### src/rtl/mux4_rr_arbiter.sv
// Round-robin arbiter sharing a 4-way operand mux among four requesters.
// Drives the mux select and a valid/ready handshake toward the ALU stage,
// and limits each grant to HOLD_MAX beats while others are waiting.
module mux4_rr_arbiter #(
    parameter int unsigned HOLD_MAX = 4,
    parameter int unsigned CNT_W    = 4
) (
    input  logic       clk,
    input  logic       rst_n,
    input  logic [3:0] req,
    input  logic       out_ready,
    output logic [3:0] gnt,
    output logic       sel0,
    output logic       sel1,
    output logic       out_valid,
    output logic [3:0] ack,
    output logic       busy
);

    typedef enum logic {
        IDLE,
        GRANT
    } state_t;

    localparam logic [CNT_W-1:0] LAST_BEAT = CNT_W'(HOLD_MAX - 1);

    state_t           state;
    logic [3:0]       gnt_q;
    logic [1:0]       sel_q;
    logic [1:0]       last_q;
    logic [CNT_W-1:0] beat_cnt;
    logic             busy_q;

    logic       req_g;
    logic       xfer;
    logic [3:0] others;
    logic [2:0] pick_all;
    logic [2:0] pick_oth;

    // Returns {found, index}: first asserted candidate after 'last', wrapping.
    function automatic logic [2:0] rr_pick(input logic [3:0] cand,
                                           input logic [1:0] last);
        logic [2:0] r;
        logic [1:0] idx;
        r = '0;
        for (int unsigned k = 1; k <= 4; k++) begin
            idx = last + k[1:0];
            if (!r[2] && cand[idx]) begin
                r = {1'b1, idx};
            end
        end
        return r;
    endfunction

    // Handshake and arbitration candidates, derived from the current grant.
    always_comb begin
        req_g    = |(gnt_q & req);
        xfer     = req_g & out_ready;
        others   = req & ~gnt_q;
        pick_all = rr_pick(req, last_q);
        pick_oth = rr_pick(others, last_q);
    end

    // Grant FSM: IDLE arbitrates over all requests, GRANT counts beats and
    // hands off on burst limit or when the grantee drops its request.
    always_ff @(posedge clk or negedge rst_n) begin
        if (!rst_n) begin
            state    <= IDLE;
            gnt_q    <= '0;
            sel_q    <= '0;
            last_q   <= 2'd3;
            beat_cnt <= '0;
            busy_q   <= 1'b0;
        end else begin
            case (state)
                IDLE: begin
                    if (pick_all[2]) begin
                        state    <= GRANT;
                        gnt_q    <= 4'b0001 << pick_all[1:0];
                        sel_q    <= pick_all[1:0];
                        last_q   <= pick_all[1:0];
                        beat_cnt <= '0;
                        busy_q   <= 1'b1;
                    end
                end
                GRANT: begin
                    if (!req_g) begin
                        beat_cnt <= '0;
                        if (pick_oth[2]) begin
                            gnt_q  <= 4'b0001 << pick_oth[1:0];
                            sel_q  <= pick_oth[1:0];
                            last_q <= pick_oth[1:0];
                        end else begin
                            state  <= IDLE;
                            gnt_q  <= '0;
                            busy_q <= 1'b0;
                        end
                    end else if (xfer) begin
                        if (beat_cnt < LAST_BEAT) begin
                            beat_cnt <= beat_cnt + 1'b1;
                        end else begin
                            beat_cnt <= '0;
                            if (pick_oth[2]) begin
                                gnt_q  <= 4'b0001 << pick_oth[1:0];
                                sel_q  <= pick_oth[1:0];
                                last_q <= pick_oth[1:0];
                            end
                        end
                    end
                end
                default: begin
                    state  <= IDLE;
                    gnt_q  <= '0;
                    busy_q <= 1'b0;
                end
            endcase
        end
    end

    // Output mapping; valid and ack follow req/out_ready combinationally.
    always_comb begin
        gnt       = gnt_q;
        sel0      = sel_q[0];
        sel1      = sel_q[1];
        busy      = busy_q;
        out_valid = req_g;
        ack       = gnt_q & {4{xfer}};
    end

endmodule

### config.mk
export PLATFORM = ihp-sg13g2
export DESIGN_NAME = mux4_rr_arbiter
export DESIGN_NICKNAME = d
export VERILOG_FILES = /design/src/rtl/mux4_rr_arbiter.sv
export SDC_FILE = /design/constraint.sdc
export NUM_CORES = 1
export LEC_CHECK = 0
export BUFFER_PORTS_ARGS = -buffer_cell sg13g2_buf_4
export CAP_MARGIN = 20
export CORE_UTILIZATION = 35
export CTS_CLUSTER_DIAMETER = 30
export DETAILED_ROUTE_END_ITERATION = 10
export GPL_TIMING_DRIVEN = 0
export PLACE_DENSITY = 0.55
export SYNTH_ARGS = -nofsm -noshare
export SYNTH_HDL_FRONTEND = slang
export SYNTH_SLANG_ARGS = --single-unit
### constraint.sdc
create_clock -name clk -period 1.93 [get_ports clk]
set_input_delay 0.386 -clock clk [delete_from_list [all_inputs] [get_ports clk]]
set_output_delay 0.386 -clock clk [all_outputs]
set_load 0.02 [all_outputs]
# Yosys cells after proc, flatten, opt, wreduce, memory -nomap -nowiden

Index checks and enable logic that the tools add are counted.
Widths: inputs -> output; s select.

$add $sub $neg: 4
$lt $le $gt $ge: 5
Equal/unequal tests: 6
Shift-type cells: 2
Multiplexer cells: 55
Bitwise operators: 6
Reductions and logical operators: 17

Operators by type and width:

| kind                | number |
|---|---|
| $mux 4              | 10 |
| $mux 3              | 8 |
| $mux 2              | 9 |
| $bmux 1 s2          | 8 |
| $pmux 4 s2          | 2 |
| $mux 1              | 14 |
| $and 4x4->4         | 3 |
| $lt 2x3->1 const B  | 4 |
| $pmux 2 s2          | 2 |
| $shl 1x2->4 const A | 2 |
| $logic_and 1x1->1   | 6 |
| $logic_not 1->1     | 6 |
| $ne 2x2->1 const B  | 3 |
| $ne 3x2->1 const B  | 2 |
| $reduce_and 3->1    | 2 |
| $add 2x2->2 const B | 2 |
| $add 4x1->4 const B | 1 |
| $lt 4x2->1 const B  | 1 |
| $not 4->4           | 1 |
| $pmux 1 s2          | 2 |
| $reduce_and 4->1    | 1 |
| $reduce_or 4->1     | 1 |
| $ne 3x3->1 const B  | 1 |
| $add 2x1->2 const B | 1 |
| 3 further kinds     | 3 |

Register bits after elaboration: 14
Bits of input ports: 7
Output and inout port bits: 12
Word-level logic and storage cells: 101

# Depth between registers and ports, before layout

Depth in word-level cells: 20
Depth in mapped cells: 7
Mapped depth without buffers: 6

# Worst setup path before layout

No wires, ideal clock.

Kind: input port to output port
From: in req[3]
To: out ack[0]
Arrival: 902 ps
Data required time: 1544 ps
Setup slack: 642 ps
Stages on the path: 4
Buffers on the path: 1
Cells stage by stage: buf_8 -> a22oi_1 -> nand2_2 -> and3_1

Word-level cells in the longest chain between the ends: 4

RTL lines:

| what                | RTL line | text |
|---|---|---|
| start, declared     | 10       | `input logic [3:0] req,` |
| $and 4x4->4         | 57       | `req_g = \|(gnt_q & req);` |
| $reduce_or 4->1     | 57       |  |
| named net out_valid | 15       | `output logic out_valid,` |
| $and 1x1->1         | 58       | `xfer = req_g & out_ready;` |
| $and 4x4->4         | 127      | `ack = gnt_q & {4{xfer}};` |
| end, declared       | 16       | `output logic [3:0] ack,` |

The timed path passes the listed nets, and every way through them passes these cells.

# Worst setup path in the final report

From: in req[3]
To: out ack[1]

Word-level cells in the longest chain between the ends: 4

RTL lines:

| what            | RTL line |
|---|---|
| $and 4x4->4     | 57 |
| $reduce_or 4->1 | 57 |
| $and 1x1->1     | 58 |
| $and 4x4->4     | 127 |

No other way between the ends.

==> metrics.yaml <==
flow_run:
  max_cap_violations: 0
cells_and_area:
  drive_gt1_share_pct: 19.6
  final_core_util_pct: 44.7
  fillerInstances: 276
  layout_common_cells: "17 x buf_4, 12 x dfrbpq_1, 9 x inv_1, 9 x nand2b_1, 9 x a21oi_1"
  stdcell_area_mm2: 0.00193
  n_antenna_cell: 0
  area_growth_pct: 19.7
  nNetsFinal: 147
  final_common_cell: "buf_4"
critical_path:
  max_stage_delay_ns: 0.16
  reg2reg_slack_ns: 0.54
  cp_slowest_cell: "and3_1"
  crit_family: "buffers and inverters"
  worstPathRequired_ns: 1.54
  path_cells: "buf_8, buf_1, a22oi_1, nand2_2, buf_1, and3_1, buf_4"
  path_buf_inv: 4
  critPathLaunchType: "input port"
  critPathArrivalTime_ns: 1.20
  end_kind: "output pin"
  critPathMaxFanout: 8
  critPathKind: "in -> out"
  r2r-start: "last_q[1]"
  path_common_cell: "buf_1"
  r2r_end: "sel_q[0]"
  r2r_cells: 8
floorplanning:
  die_x_um: 103
  std_cell_rows: 17
  n_tap_cell: 0
  die-area_mm2: 0.0106
  initial_core_util_pct: 37.3
  fp.coreArea_mm2: 0.00432
  die-height_um: 103
  io_pins: 19
route:
  finalWirelength_um: 3390
  wl_metal4_um: 33
  final_antenna_net_count: 0
  metal2_length_um: 1780
  viasPerCell: 6.31
  vias: 871
  wl_metal3_um: 1570
  firstDrtPassIters: 4
  avgRoutedWirePerCell_um: 24.5
  initialDrtViolationCount: 46
  drc: 0
pwr:
  peakVddDrop_uv: 5360
  leakage_nw: 159
  power_density_mw_per_mm2: 653
global_route:
  grt_max_degree: 9
  grt_pass1_wl_um: 5640
  antenna_found_initial: 0
  first_global_vias: 910
  grtUsageTotal_pct: 4.78
  grt-ovfl-total: 0
clocking:
  cts_resized: 0
  htreeDepth: 1
  clk_latency_ns: 0.17
  cts_tree: "built"
  clockRootBuffer: "buf_2"
  cts_buffers: 3
  clk_pin_slew_ns: 0.07
  clock_path_buffers: 2
  clock-sinks: 12
  cts_setup_buffers: 0
  cts_hold_buf: 0
synthesis:
  synth_area_mm2: 0.00161
  yosys-top-cells-area: "dfrbpq_1 36%, a21oi_1 5.1%, nand2b_1 5.1%"
  netlist.area_leader.share_pct: 36.5
  syn_avg_cell_area_um2: 14.4
  ys_warn_count: 1
  synth_area_leader_cell: "dfrbpq_1"
  syn_nets: 119
  ys_ff_latch: 12
  seq_area_frac_synth_pct: 36.5
  synth_cells: 112
  synth.distinct_cells: 28
timing:
  hold_violations: 0
  drv_fanout: 0
  tightestPinTransition_ns: 0.282
  final-setup-viol-count: 0
  clock.fmax_mhz: 632
  tns_ns: 0
  final-max-slew-violation-count: 0
  final.setup_skew_ns: 0.00576
  rsz0062_at_grt: "false"
  period_share_pct: 81.9
  max_slew_margin_pct: 88.8
  min_period_ns: 1.58
placement:
  dp_hpwl_um: 2680
  gp_congestion: 0.470
  dpl_cell_area_mm2: 0.00190
  numPortBuffers: 17
worst_hold_path:
  hold_end: "sel_q[1]"
  hp-start: "sel_q[1]"
  hp-class: "reg -> reg"
  hold_depth: 2
status:
  status: "completed"
## registers in the layout, indices dropped and copies added, names as in the netlist
signal,cells
last_q,2
sel_q,2
state,1
beat_cnt,2
gnt,4
busy,1
## area by class of cell
type / count / area, um2 / area share (%)
multi-input cells: 88 / 920 / 47.7
inverters: 9 / 49.0 / 2.54
plain buffers: 3 / 54.4 / 2.82
clock buffers: 3 / 27.2 / 1.41
flip-flops and latches: 12 / 588 / 30.5
repair buffers: 23 / 290 / 15.1
## worst min-delay path: stages (launching register included)
cell and delay, ns:
dfrbpq_1 0.20, inv_1 0.03, a21oi_1 0.05
## through the flow
stage	cells	power [mW]	setup slack [ns]	hold slack [ns]
floorplan	112	0.961	0.642	0.297
global placement	129	1.17	0.523	0.283
detailed placement	135	1.19	0.301	0.287
CTS	138	1.27	0.349	0.308
global route	138	1.36	0.243	0.335
finish	138	1.26	0.349	0.303
## cell families after synthesis
family	after synthesis	synth area share (%)
buf+inv	12	6.42
simple gates	53	32.1
flops	12	36.5
mux	3	3.38
compound gates	30	19.8
xor+xnor	2	1.80
## cells in the mapped netlist
library cell   n
a21o_1         2
nor4_2         2
nand3_1        6
a221oi_1       5
a21oi_1        9
nand3b_1       2
nor2b_1        5
mux2_1         3
nand4_1        1
nand2_2        1
and2_1         3
dfrbpq_1      12
inv_1          9
buf_8          2
nand2_1        6
nand2b_1       9
xnor2_1        1
nand2b_2       1
or2_1          1
buf_1          1
nor3_1         2
a22oi_1        7
and3_1         4
o21ai_1        7
xor2_1         1
nor2_1         8
or3_1          1
or2_2          1
## where the power goes
part / switching, mW / internal (mW)
Combinational: 0.312 / 0.316
Sequential: 0.0717 / 0.479
Clock: 0.0495 / 0.0312
Total: 0.433 / 0.826
## worst max-delay path by stage
stage	from	to	slack (ns)	cells after the start
5_1_grt	req[3]	ack[1]	0.24	7
3_5_place_dp	req[3]	last_q[1]	0.30	9
6_report	req[3]	ack[1]	0.35	7
4_1_cts	req[3]	ack[1]	0.35	7
3_3_place_gp	req[0]	last_q[1]	0.52	7
2_1_floorplan	req[3]	ack[0]	0.64	4
## routing by layer
layer	GRT usage, %	part of all wire (%)
Metal5	0	0
Metal4	0	0.97
Metal3	7.37	46
Metal2	12.4	53
Note: power is estimated with default switching activity, not from simulation.
